File: config.mk
export PLATFORM = asap7
export DESIGN_NAME = vga_pattern_tx
export DESIGN_NICKNAME = d
export VERILOG_FILES = /design/src/rtl/vga_tx_pkg.sv /design/src/rtl/vga_timing.sv /design/src/rtl/vga_pattern_tx.sv
export SDC_FILE = /design/constraint.sdc
export NUM_CORES = 1
export LEC_CHECK = 0
export BUFFER_PORTS_ARGS = -buffer_cell BUFx2_ASAP7_75t_R
export CAP_MARGIN = 10
export CORE_MARGIN = 1.5
export CORE_UTILIZATION = 35
export CORNER = BC
export DETAILED_ROUTE_END_ITERATION = 8
export PLACE_DENSITY = 0.63
export SYNTH_ARGS = -nofsm -noshare
export SYNTH_HDL_FRONTEND = slang
export SYNTH_SLANG_ARGS = --single-unit
File: constraint.sdc
# times in ps, capacitances in fF
create_clock -name clk_i -period 850 [get_ports clk_i]
set_input_delay 255 -clock clk_i [delete_from_list [all_inputs] [get_ports clk_i]]
set_output_delay 255 -clock clk_i [all_outputs]
set_load 10 [all_outputs]
File: src/rtl/vga_tx_pkg.sv
// Shared definitions for the VGA pattern source: default 640x480@60 timing,
// pattern encoding and TinyTapeout VGA-PMOD byte packing.
package vga_tx_pkg;

  localparam int H_ACTIVE_DEF = 640;
  localparam int H_FP_DEF     = 16;
  localparam int H_SYNC_DEF   = 96;
  localparam int H_BP_DEF     = 48;
  localparam int V_ACTIVE_DEF = 480;
  localparam int V_FP_DEF     = 10;
  localparam int V_SYNC_DEF   = 2;
  localparam int V_BP_DEF     = 33;

  typedef enum logic [1:0] {
    BARS   = 2'd0,
    CHECK  = 2'd1,
    GRAD   = 2'd2,
    BORDER = 2'd3
  } pattern_e;

  function automatic int line_total(input int active, input int fp, input int sync, input int bp);
    return active + fp + sync + bp;
  endfunction

  localparam int H_TOT_DEF = line_total(H_ACTIVE_DEF, H_FP_DEF, H_SYNC_DEF, H_BP_DEF);
  localparam int V_TOT_DEF = line_total(V_ACTIVE_DEF, V_FP_DEF, V_SYNC_DEF, V_BP_DEF);

  function automatic logic [7:0] pack_uo(input logic hs, input logic vs,
                                         input logic [1:0] r, input logic [1:0] g,
                                         input logic [1:0] b);
    return {hs, b[0], g[0], r[0], vs, b[1], g[1], r[1]};
  endfunction

endpackage

File: src/rtl/vga_timing.sv
// Raster counters for the VGA source: pixel/line/frame counting plus the
// combinational sync, data-enable and start-of-frame flags for the current pixel.
module vga_timing
  import vga_tx_pkg::*;
#(
  parameter int   H_ACTIVE = H_ACTIVE_DEF,
  parameter int   H_FP     = H_FP_DEF,
  parameter int   H_SYNC   = H_SYNC_DEF,
  parameter int   H_BP     = H_BP_DEF,
  parameter int   V_ACTIVE = V_ACTIVE_DEF,
  parameter int   V_FP     = V_FP_DEF,
  parameter int   V_SYNC   = V_SYNC_DEF,
  parameter int   V_BP     = V_BP_DEF,
  parameter logic HS_POL   = 1'b0,
  parameter logic VS_POL   = 1'b0
) (
  input  logic       clk,
  input  logic       rst_n,
  input  logic       en,
  output logic [9:0] hc,
  output logic [9:0] vc,
  output logic [7:0] frame,
  output logic       de,
  output logic       hs,
  output logic       vs,
  output logic       sof
);

  localparam int         H_TOT    = line_total(H_ACTIVE, H_FP, H_SYNC, H_BP);
  localparam int         V_TOT    = line_total(V_ACTIVE, V_FP, V_SYNC, V_BP);
  localparam logic [9:0] H_LAST   = 10'(H_TOT - 1);
  localparam logic [9:0] V_LAST   = 10'(V_TOT - 1);
  localparam logic [9:0] H_ACT    = 10'(H_ACTIVE);
  localparam logic [9:0] V_ACT    = 10'(V_ACTIVE);
  localparam logic [9:0] HS_FIRST = 10'(H_ACTIVE + H_FP);
  localparam logic [9:0] HS_LAST  = 10'(H_ACTIVE + H_FP + H_SYNC - 1);
  localparam logic [9:0] VS_FIRST = 10'(V_ACTIVE + V_FP);
  localparam logic [9:0] VS_LAST  = 10'(V_ACTIVE + V_FP + V_SYNC - 1);

  logic [9:0] hc_reg, hc_next;
  logic [9:0] vc_reg, vc_next;
  logic [7:0] frame_reg, frame_next;

  always_comb begin
    hc_next    = hc_reg + 10'd1;
    vc_next    = vc_reg;
    frame_next = frame_reg;
    if (hc_reg == H_LAST) begin
      hc_next = '0;
      if (vc_reg == V_LAST) begin
        vc_next    = '0;
        frame_next = frame_reg + 8'd1;
      end else begin
        vc_next = vc_reg + 10'd1;
      end
    end
  end

  always_ff @(posedge clk or negedge rst_n) begin
    if (!rst_n) begin
      hc_reg    <= '0;
      vc_reg    <= '0;
      frame_reg <= '0;
    end else if (en) begin
      hc_reg    <= hc_next;
      vc_reg    <= vc_next;
      frame_reg <= frame_next;
    end
  end

  assign hc    = hc_reg;
  assign vc    = vc_reg;
  assign frame = frame_reg;
  assign de    = (hc_reg < H_ACT) && (vc_reg < V_ACT);
  // vsync spans whole lines, so it depends on the line counter only
  assign hs    = (hc_reg >= HS_FIRST && hc_reg <= HS_LAST) ? HS_POL : ~HS_POL;
  assign vs    = (vc_reg >= VS_FIRST && vc_reg <= VS_LAST) ? VS_POL : ~VS_POL;
  assign sof   = (hc_reg == '0) && (vc_reg == '0);

endmodule

File: src/rtl/vga_pattern_tx.sv
// VGA golden-stimulus source: raster timing plus a per-frame selectable test
// pattern, all outputs registered one enabled cycle behind the counters.
module vga_pattern_tx
  import vga_tx_pkg::*;
#(
  parameter int   H_ACTIVE = H_ACTIVE_DEF,
  parameter int   H_FP     = H_FP_DEF,
  parameter int   H_SYNC   = H_SYNC_DEF,
  parameter int   H_BP     = H_BP_DEF,
  parameter int   V_ACTIVE = V_ACTIVE_DEF,
  parameter int   V_FP     = V_FP_DEF,
  parameter int   V_SYNC   = V_SYNC_DEF,
  parameter int   V_BP     = V_BP_DEF,
  parameter logic HS_POL   = 1'b0,
  parameter logic VS_POL   = 1'b0
) (
  input  logic       clk_i,
  input  logic       rst_in,
  input  logic       en_i,
  input  logic [1:0] pattern_i,
  output logic [1:0] r_o,
  output logic [1:0] g_o,
  output logic [1:0] b_o,
  output logic       hs_o,
  output logic       vs_o,
  output logic       de_o,
  output logic [9:0] x_o,
  output logic [9:0] y_o,
  output logic [7:0] frame_o,
  output logic       sof_o,
  output logic [7:0] uo_o
);

  localparam logic [9:0] H_END = 10'(H_ACTIVE - 1);
  localparam logic [9:0] V_END = 10'(V_ACTIVE - 1);

  logic [9:0] hc, vc;
  logic [7:0] frame;
  logic       t_de, t_hs, t_vs, t_sof;

  vga_timing #(
    .H_ACTIVE(H_ACTIVE), .H_FP(H_FP), .H_SYNC(H_SYNC), .H_BP(H_BP),
    .V_ACTIVE(V_ACTIVE), .V_FP(V_FP), .V_SYNC(V_SYNC), .V_BP(V_BP),
    .HS_POL(HS_POL), .VS_POL(VS_POL)
  ) u_timing (
    .clk(clk_i), .rst_n(rst_in), .en(en_i),
    .hc(hc), .vc(vc), .frame(frame),
    .de(t_de), .hs(t_hs), .vs(t_vs), .sof(t_sof)
  );

  // Colour-bar index x/(H_ACTIVE/8) from a thermometer of constant compares
  logic [6:0] bar_ge;
  logic [2:0] bar_idx;

  for (genvar gi = 0; gi < 7; gi++) begin : g_bar
    assign bar_ge[gi] = hc >= 10'((gi + 1) * (H_ACTIVE / 8));
  end

  always_comb begin
    bar_idx = '0;
    for (int i = 0; i < 7; i++) begin
      bar_idx = bar_idx + 3'(bar_ge[i]);
    end
  end

  pattern_e   pat_reg, pat_cur;
  logic [1:0] r_next, g_next, b_next;

  always_comb begin
    // The selection takes effect on pixel (0,0) itself, then stays for the frame
    pat_cur = t_sof ? pattern_e'(pattern_i) : pat_reg;
    r_next  = '0;
    g_next  = '0;
    b_next  = '0;
    if (t_de) begin
      case (pat_cur)
        BARS: begin
          r_next = {2{bar_idx[2]}};
          g_next = {2{bar_idx[1]}};
          b_next = {2{bar_idx[0]}};
        end
        CHECK: begin
          if (hc[5] ^ vc[5]) {r_next, g_next, b_next} = 6'h3F;
        end
        GRAD: begin
          r_next = hc[8:7];
          g_next = vc[8:7];
          b_next = frame[7:6];
        end
        BORDER: begin
          if (hc == '0 || hc == H_END || vc == '0 || vc == V_END)
            {r_next, g_next, b_next} = 6'h3F;
        end
        default: ;
      endcase
    end
  end

  logic [1:0] r_reg, g_reg, b_reg;
  logic       hs_reg, vs_reg, de_reg, sof_reg;
  logic [9:0] x_reg, y_reg;
  logic [7:0] frame_reg;

  always_ff @(posedge clk_i or negedge rst_in) begin
    if (!rst_in) begin
      pat_reg   <= BARS;
      r_reg     <= '0;
      g_reg     <= '0;
      b_reg     <= '0;
      hs_reg    <= ~HS_POL;
      vs_reg    <= ~VS_POL;
      de_reg    <= 1'b0;
      sof_reg   <= 1'b0;
      x_reg     <= '0;
      y_reg     <= '0;
      frame_reg <= '0;
    end else if (en_i) begin
      pat_reg   <= pat_cur;
      r_reg     <= r_next;
      g_reg     <= g_next;
      b_reg     <= b_next;
      hs_reg    <= t_hs;
      vs_reg    <= t_vs;
      de_reg    <= t_de;
      sof_reg   <= t_sof;
      x_reg     <= hc;
      y_reg     <= vc;
      frame_reg <= frame;
    end
  end

  assign r_o     = r_reg;
  assign g_o     = g_reg;
  assign b_o     = b_reg;
  assign hs_o    = hs_reg;
  assign vs_o    = vs_reg;
  assign de_o    = de_reg;
  assign sof_o   = sof_reg;
  assign x_o     = x_reg;
  assign y_o     = y_reg;
  assign frame_o = frame_reg;
  assign uo_o    = pack_uo(hs_reg, vs_reg, r_reg, g_reg, b_reg);

endmodule

==> results of run 1 <==
==> power by group <==
part / leakage (nW) / total [mW] / internal [mW] / switching [mW]
Clock: 1.60 / 0.0975 / 0.0543 / 0.0432
Sequential: 7.98 / 0.158 / 0.127 / 0.0313
Combinational: 19.5 / 0.133 / 0.0565 / 0.0761
==> how the worst max path moves through the flow <==
stage,startpoint,to,slack (ps)
after floorplan,en_i,u_timing.frame[7],377
after global placement,en_i,u_timing.frame[7],369
after detailed placement,en_i,u_timing.frame[7],368
after CTS,en_i,u_timing.frame[7],416
after global routing,en_i,u_timing.frame[7],410
final,en_i,u_timing.frame[7],413
==> per-stage QoR <==
stage / setup slack [ps] / std cells / power (mW)
floorplan: 377 / 416 / 0.278
global placement: 369 / 524 / 0.293
detailed placement: 368 / 524 / 0.294
CTS: 416 / 540 / 0.391
global route: 410 / 540 / 0.401
finish: 413 / 540 / 0.388
==> worst max-delay path: cells and delay by family <==
family                    cells  cell delay [ps]
and+or+nand+nor               4              155
xor gates and xnor gates      1               24
buffers and inverters         2               30
==> placed cells by master (no fill, tap or decap), drive strengths merged <==
master	instances
DFFASRHQN	68
TIEHI	68
BUF	65
INV	54
NAND2	36
OA21	32
OR3	16
NOR2	15
OR4	11
XOR2	11
OAI21	10
XNOR2	9
AND3	8
AND4	7
AND2	7
AO21	6
OR2	5
AOI21	4
OR5	4
AND5	3
OA211	3
AOI211	2
AO221	2
OAI22	2
NAND3	1
AOI221	1
MAJ	1
OA22	1
==> per-layer routing <==
metal | global-route usage | vias to the layer above
M7 | 0 | -
M1 | - | 1254
M2 | 0.109 | 1853
M4 | 0.0166 | 40
M5 | 0.0225 | 0
M6 | 0 | 0
M3 | 0.0999 | 177
==> cell type report <==
class	count	area share
Timing Repair Buffer	51	0.0621
Clock inverter	2	0.00267
Sequential cell	68	0.429
Multi-Input combinational cell	197	0.347
Clock buffer	14	0.0301
Tie cell	68	0.0495
Inverter	52	0.0378
Tap cell	88	0.0427
==> cell families after synthesis <==
| group | Yosys count | synth area share |
|---|---|---|
| AOI/OAI and AO/OA | 63 | 0.137 |
| xor gates and xnor gates | 20 | 0.0624 |
| adders and majority gates | 1 | 0.00255 |
| DFF | 68 | 0.502 |
| buffers and inverters | 83 | 0.0914 |
| and+or+nand+nor | 113 | 0.204 |
| other | 1 | 0.000852 |
==> results.json, run 1 <==
{
  "yosysMostFrequentCell": "DFFASRHQNx1",
  "gr-usage-all-layers": 0.0508,
  "rows": 44,
  "drt-vias-per-instance": 6.16,
  "maximum_number_of_pins_on_one_net_before_global_route_repair": 69,
  "worst-setup-path-type": "input pin to flop",
  "highest-signal-layer": "M5",
  "drive_above_1_share": 0.305,
  "post_dp_cell_area_um2": 58.2,
  "timing_max_transition_violations_final": 0,
  "worstSetupEndpointType": "flop",
  "yosysSeqAreaShare": 0.502,
  "fp.dieArea_um2": 228,
  "rr_worst_depth": 6,
  "launch_point_of_the_worst_hold_path": "hs_o",
  "async_flop_share": 1.00,
  "cap_violations": 0,
  "fp.dieW_um": 15.1,
  "crit_chain": "BUFx2, INVx1, OR3x2, OR4x1, OR5x1, OR3x2, XOR2x2",
  "cts_htree_levels": 3,
  "grt_setup_unrepaired": "no",
  "m3WireLength_um": 461,
  "numCtsBuffers": 9,
  "timing.setup.tns_ps": 0,
  "finish.net_count": 452,
  "yosys-top-cells-area": "DFFASRHQNx1 (50%), OA21x2 (6.4%), NAND2x1 (6.1%), INVx1 (4.4%), BUFx2 (4.0%)",
  "clkLatencyLatePin_ps": 47,
  "multiInputGateArea_um2": 20.8,
  "yosys_warnings": 1,
  "numPortBuffers": 50,
  "hold_path_end": "hs_o",
  "final.fill_count": 767,
  "gp_congestion": 0.498,
  "clock_sinks": 68,
  "layout.core_utilization": 0.419,
  "m4_wl_post_dr_um": 74,
  "routedWlPerCell_um": 1.70,
  "layout.area.seq_um2": 25.8,
  "core-area_um2": 144,
  "post_cts_hold_buffer_count": 0,
  "post_synth_most_frequent_cells": "DFFASRHQNx1 (68), INVx1 (52), NAND2x1 (36)",
  "cts_root_buffer": "BUFx4",
  "synth_area_per_cell_um2": 0.147,
  "post_synth_instance_area_um2": 51.4,
  "reg2reg_setup_slack_ps": 556,
  "post_detail_place_hpwl_um": 633,
  "clk_transition_reported_paths_ps": 16,
  "drt_pre_antenna_iters": 4,
  "die_height_um": 15.1,
  "vdd.ir_drop.worst_uv": 1230,
  "cts_tree": "done",
  "final_cycle_utilization_of_the_critical_path": 0.514,
  "status": "complete, no violations",
  "skew_ps": 2.83,
  "relSlewSlack": 0.237,
  "synth_area_leader_cell": "DFFASRHQNx1",
  "crit_top_cell": "OR3x2",
  "slowest_stage": "OR4x1",
  "timing.critical_path.slowest_cell_delay_ps": 47,
  "post-synth-top-area-fraction": 0.502,
  "post_synth_inst_count": 349,
  "ios": 51,
  "critical_path_arrival_ps": 469,
  "route.detailed.drc": 0,
  "data_required_time_of_the_critical_path_ps": 882,
  "post_cts.resized_instances": 0,
  "finalSetupViolCount": 0,
  "grt_residual_overflow": 0,
  "synth-seq-cells": 68,
  "fmax_mhz": 2290,
  "timing.rr.end": "u_timing.frame[7]",
  "final.hold.worst_slack_ps": 40.2,
  "period_minus_slack_ps": 437,
  "r2r_start": "u_timing.hc[7]",
  "total_power_divided_by_cell_area_mw_per_mm2": 6460,
  "synthFlopType": "DFFASRHQNx1",
  "netlist-cell-type-count": 31,
  "detail_route.wirelength.m2_um": 348,
  "worst_hold_path.num_cells": 1,
  "post_cts_setup_buffers": 0,
  "grt_pass1_wl_um": 1510,
  "route.antenna.remaining_nets": 0,
  "route.vias.total": 3324,
  "detail_route.iter0.violations": 84,
  "antennaDiodeCount": 0,
  "min-delay-path-class": "flop to flop",
  "number_of_global_route_vias_before_repair": 3108,
  "finalWirelength_um": 919,
  "worst_setup_path_start_kind": "input pin",
  "critical_path_peak_fanout": 9,
  "static-leakage-power_nw": 29.1,
  "stdcell_area_um2": 60.1,
  "effective_utilization_at_floorplan": 0.357,
  "clk_path_buf_depth": 2,
  "final_hold_viol_count": 0,
  "growth_of_design_area_from_synthesis_to_finish_pct": 17.1,
  "worst_margin_pin_slew_ps": 244
}
Power figures use the tool's default switching activity.
==> run 2, diff against run 1 <==
- clock period: 850 -> 460 ps (I/O delays scaled with it)
==> run 2 against run 1 <==
Compared with the run above: sequential power grew 84%; critical endpoint unchanged; routed wire length shrank 1.3%; worst hold slack worse by 0.78 ps; power grew 78%; highest routed layer unchanged; sequential share of layout area is 0.16 points higher; via count down 1.1%; die area is the same; worst setup slack got worse by 270 ps; register-to-register slack worse by 390 ps; largest power group unchanged; clock skew increased by 0.21 ps; core utilization fell by 0.15 points.
==> results.json, run 2 (synthesis results as in run 1) <==
{
  "status": "complete, no violations",
  "critical_path_arrival_ps": 353,
  "clk_path_buf_depth": 2,
  "numPortBuffers": 50,
  "period_minus_slack_ps": 320,
  "vdd.ir_drop.worst_uv": 2010,
  "skew_ps": 3.05,
  "fp.dieW_um": 15.1,
  "clkLatencyLatePin_ps": 47,
  "data_required_time_of_the_critical_path_ps": 493,
  "number_of_global_route_vias_before_repair": 3032,
  "maximum_number_of_pins_on_one_net_before_global_route_repair": 69,
  "crit_top_cell": "OR3x2",
  "grt-busiest-layer": "M2",
  "cap_violations": 0,
  "grt_setup_unrepaired": "no",
  "cp-startpoint": "en_i",
  "worst-setup-path-type": "input pin to flop",
  "worst_margin_pin_slew_ps": 181,
  "timing.critical_path.slowest_cell_delay_ps": 47,
  "finalSetupViolCount": 0,
  "growth_of_design_area_from_synthesis_to_finish_pct": 16.7,
  "final.fill_count": 746,
  "worst_hold_path.num_cells": 1,
  "finalWirelength_um": 907,
  "launch_point_of_the_worst_hold_path": "sof_o",
  "core-area_um2": 144,
  "clk_transition_reported_paths_ps": 17,
  "timing.rr.end": "u_timing.frame[7]",
  "clock_sinks": 68,
  "grt_pass1_wl_um": 1510,
  "globalRoutem3Util": 0.0955,
  "cts_root_buffer": "BUFx4",
  "post_cts_setup_buffers": 0,
  "r2r_start": "u_timing.hc[7]",
  "grt_residual_overflow": 0,
  "rows": 44,
  "instance_count_after_placement_with_tap_cells_included": 525,
  "fmax_mhz": 3120,
  "gp_congestion": 0.516,
  "critPathTopFamily": "simple AND/OR/NAND/NOR gates",
  "rr_worst_depth": 6,
  "worstSetupEndpointType": "flop",
  "layout.area.seq_um2": 25.8,
  "route.vias.total": 3286,
  "routedWlPerCell_um": 1.68,
  "timing.setup.tns_ps": 0,
  "post_cts.resized_instances": 0,
  "final_cycle_utilization_of_the_critical_path": 0.696,
  "post_cts_hold_buffer_count": 0,
  "fp.dieArea_um2": 228,
  "worst_setup_path_start_kind": "input pin",
  "critical_path_depth": 7,
  "cp_num_buf_inv": 2,
  "final_hold_viol_count": 0,
  "antennaDiodeCount": 0,
  "post_detail_place_hpwl_um": 646,
  "min-delay-path-class": "flop to flop",
  "route.antenna.remaining_nets": 0,
  "slowest_stage": "OR4x1",
  "detail_route.iter0.violations": 61,
  "cts_tree": "done",
  "cts_htree_levels": 3,
  "finish.net_count": 453,
  "hold_path_end": "sof_o",
  "drt-vias-per-instance": 6.07,
  "effective_utilization_at_floorplan": 0.357,
  "multiInputGateArea_um2": 20.8,
  "crit_chain": "BUFx2, INVx1, OR3x2, OR4x1, OR5x1, OR3x2, XOR2x2",
  "drive_above_1_share": 0.307,
  "timing_max_transition_violations_final": 0,
  "layout.cells.most_common_list": "DFFASRHQNx1 (68), TIEHIx1 (68), INVx1 (52), BUFx2 (52), NAND2x1 (36)",
  "reg2reg_setup_slack_ps": 167,
  "die_height_um": 15.1,
  "ios": 51,
  "final-instance-count-excl-fill": 541,
  "grt.m2_usage": 0.115,
  "critical_path_peak_fanout": 9,
  "route.detailed.drc": 0,
  "total_power_divided_by_cell_area_mw_per_mm2": 11600,
  "grtUsagem4": 0.0207,
  "static-leakage-power_nw": 28.8,
  "numCtsBuffers": 9,
  "drt_pre_antenna_iters": 2,
  "relSlewSlack": 0.433,
  "gr-usage-all-layers": 0.0512
}
==> run 2: cell type report <==
class / instances / share of cell area
flip-flops and latches: 68 / 0.430
multi-input cells: 197 / 0.348
repair buffers: 52 / 0.0637
tie cells: 68 / 0.0496
well taps: 88 / 0.0428
inverters: 52 / 0.0380
clock buffers: 13 / 0.0236
clock inverters: 3 / 0.00414
==> run 2: layer usage <==
metal | vias to the layer above | wire length [um]
M7 | - | 0
M6 | 0 | 0
M5 | 0 | 33
M4 | 40 | 66
M3 | 144 | 434
M2 | 1846 | 372
M1 | 1256 | -
==> run 2: how the worst max path moves through the flow <==
stage,slack (ps),to
2_1_floorplan,104,u_timing.frame[7]
3_3_place_gp,96,u_timing.frame[7]
3_5_place_dp,93,u_timing.frame[7]
4_1_cts,142,u_timing.frame[7]
5_1_grt,137,u_timing.frame[7]
6_report,140,u_timing.frame[7]
==> run 2: where the power goes <==
group          internal [mW]  switching (mW)  leakage, nW  total [mW]
clock network         0.0752          0.0806         1.26       0.156
logic                  0.105           0.141         19.6       0.245
registers              0.234          0.0574         7.98       0.291
==> run 2: per-stage QoR <==
| stage | cell area [um2] | power (mW) | hold slack [ps] | setup slack, ps | util |
|---|---|---|---|---|---|
| after detailed placement | 58.3 | 0.543 | 39.6 | 93.5 | 0.405 |
| final | 59.9 | 0.693 | 39.5 | 140 | 0.417 |
| after floorplan | 54.3 | 0.513 | 37.2 | 104 | - |
| after global routing | 59.9 | 0.718 | 41.2 | 137 | 0.417 |
| after CTS | 59.9 | 0.698 | 39.8 | 142 | 0.417 |
| after global placement | 58.3 | 0.541 | 38.8 | 96.1 | 0.405 |
==> run 3, diff against run 2 <==
- clock period: 460 -> 310 ps (I/O delays scaled with it)
==> run 3 against run 2 <==
Compared with the run above: via count increased by 2.0%; sequential cell count unchanged; first-iteration DRC count decreased by 8.2%; sequential power increased by 40%; non-clock buffer count increased by 9; register-to-register slack got worse by 130 ps; combinational power increased by 64%; clock-buffer cell count decreased by 1; core utilization increased by 0.80 points; routed wire length increased by 4.1%.
==> results.json, run 3 (synthesis results as in run 1) <==
{
  "status": "complete, no violations",
  "final_cycle_utilization_of_the_critical_path": 0.867,
  "period_minus_slack_ps": 269,
  "critical_path_peak_fanout": 6,
  "cap_violations": 0,
  "fp.dieArea_um2": 228,
  "worst-setup-path-type": "flop to flop",
  "grt_setup_unrepaired": "no",
  "numCtsBuffers": 9,
  "clock_sinks": 68,
  "core-area_um2": 144,
  "crit_chain": "OR4x1, OR3x2, OR4x1, OR5x1, OR3x2, XOR2x2",
  "total_power_divided_by_cell_area_mw_per_mm2": 17600,
  "relSlewSlack": 0.485,
  "timing_max_transition_violations_final": 0,
  "clk_path_buf_depth": 2,
  "finalSetupViolCount": 0,
  "number_of_global_route_vias_before_repair": 3261,
  "post_cts_setup_buffers": 0,
  "numPortBuffers": 50,
  "worst_setup_path_start_kind": "flop",
  "grt_pass1_wl_um": 1570,
  "detail_route.iter0.violations": 56,
  "stdcell_area_um2": 61.1,
  "critical_path_arrival_ps": 303,
  "final_hold_viol_count": 0,
  "cts_tree": "done",
  "vdd.ir_drop.worst_uv": 3100,
  "cts_htree_levels": 3,
  "cts_root_buffer": "BUFx4",
  "slowest_stage": "DFFASRHQNx1",
  "post_dp_cell_area_um2": 59.1,
  "layout.cells.most_common_list": "DFFASRHQNx1 (68), TIEHIx1 (68), INVx1 (51)",
  "route.vias.total": 3352,
  "fp.dieW_um": 15.1,
  "clkLatencyLatePin_ps": 48,
  "routedWlPerCell_um": 1.72,
  "effective_utilization_at_floorplan": 0.357,
  "antennaDiodeCount": 0,
  "finalWirelength_um": 944,
  "post_cts_hold_buffer_count": 0,
  "ios": 51,
  "grt_residual_overflow": 0,
  "fmax_mhz": 3720,
  "post_detail_place_hpwl_um": 676,
  "drive_above_1_share": 0.323,
  "data_required_time_of_the_critical_path_ps": 344,
  "drt-vias-per-instance": 6.09,
  "timing.setup.tns_ps": 0,
  "post_cts.resized_instances": 0,
  "gr-usage-all-layers": 0.0533,
  "finish.net_count": 462,
  "timing.critical_path.slowest_cell_delay_ps": 60,
  "drt_pre_antenna_iters": 4,
  "worst_margin_pin_slew_ps": 165,
  "maximum_number_of_pins_on_one_net_before_global_route_repair": 68,
  "skew_ps": 3.10,
  "growth_of_design_area_from_synthesis_to_finish_pct": 18.9,
  "route.antenna.remaining_nets": 0,
  "worstSetupEndpointType": "flop",
  "rows": 44,
  "route.detailed.drc": 0,
  "clk_transition_reported_paths_ps": 16,
  "min-delay-path-class": "flop to flop",
  "static-leakage-power_nw": 30.1,
  "die_height_um": 15.1,
  "gp_congestion": 0.515
}
## run 3: cell count changes in the layout (fill, tap and decap cells not counted), sizes merged
cell / change
BUF: +8
INV: +1
## run 3: metal layers
metal	vias to the layer above	track usage	wire (um)
M7	-	0	0
M6	0	0	0
M5	0	0.0229	35
M4	44	0.0195	79
M3	172	0.103	454
M2	1862	0.115	376
M1	1274	-	-
## run 3: power by group
group	total [mW]	internal (mW)	switching [mW]
sequential	0.406	0.347	0.0589
combinational	0.402	0.163	0.239
clock	0.266	0.141	0.125
total	1.07	0.651	0.423
## run 3: worst paths after layout
check / startpoint / end / slack (ps) / cells past startpoint
worst max-delay path: u_timing.hc[0] / u_timing.frame[7] / 41 / 6
worst min-delay path: sof_o / sof_o / 40 / 1
worst max register to register: u_timing.hc[0] / u_timing.frame[7] / 41 / 6
worst min register to register: sof_o / sof_o / 40 / 1
max in group asynchronous: rst_in / y_o[7] / 192 / 2
min in group asynchronous: rst_in / u_timing.hc[4] / 58 / 1
## run 3: metrics by stage
stage	worst slack, ps	cells	power [mW]	utilization	hold WS (ps)
4_1_cts	41.7	550	1.08	0.425	39.6
3_3_place_gp	32.2	534	0.813	0.411	39.4
3_5_place_dp	31.0	534	0.817	0.411	39.4
5_1_grt	34.1	550	1.11	0.425	41.6
6_report	41.3	550	1.07	0.425	39.6
2_1_floorplan	6.79	416	0.761	-	37.2
## run 3: cell type report
cell class / instances / area (um2)
inverters: 52 / 2.29
clock buffers: 12 / 1.62
clock inverters: 4 / 0.335
fillers: 760 / 82.6
multi-input cells: 197 / 20.8
tie cells: 68 / 2.97
repair buffers: 61 / 4.67
flip-flops and latches: 68 / 25.8
well taps: 88 / 2.57
## run 3: critical path: cells and delay by family (launching register included)
family / cells / cell delay, ps
and+or+nand+nor: 5 / 169
DFF: 1 / 60
xor gates and xnor gates: 1 / 24
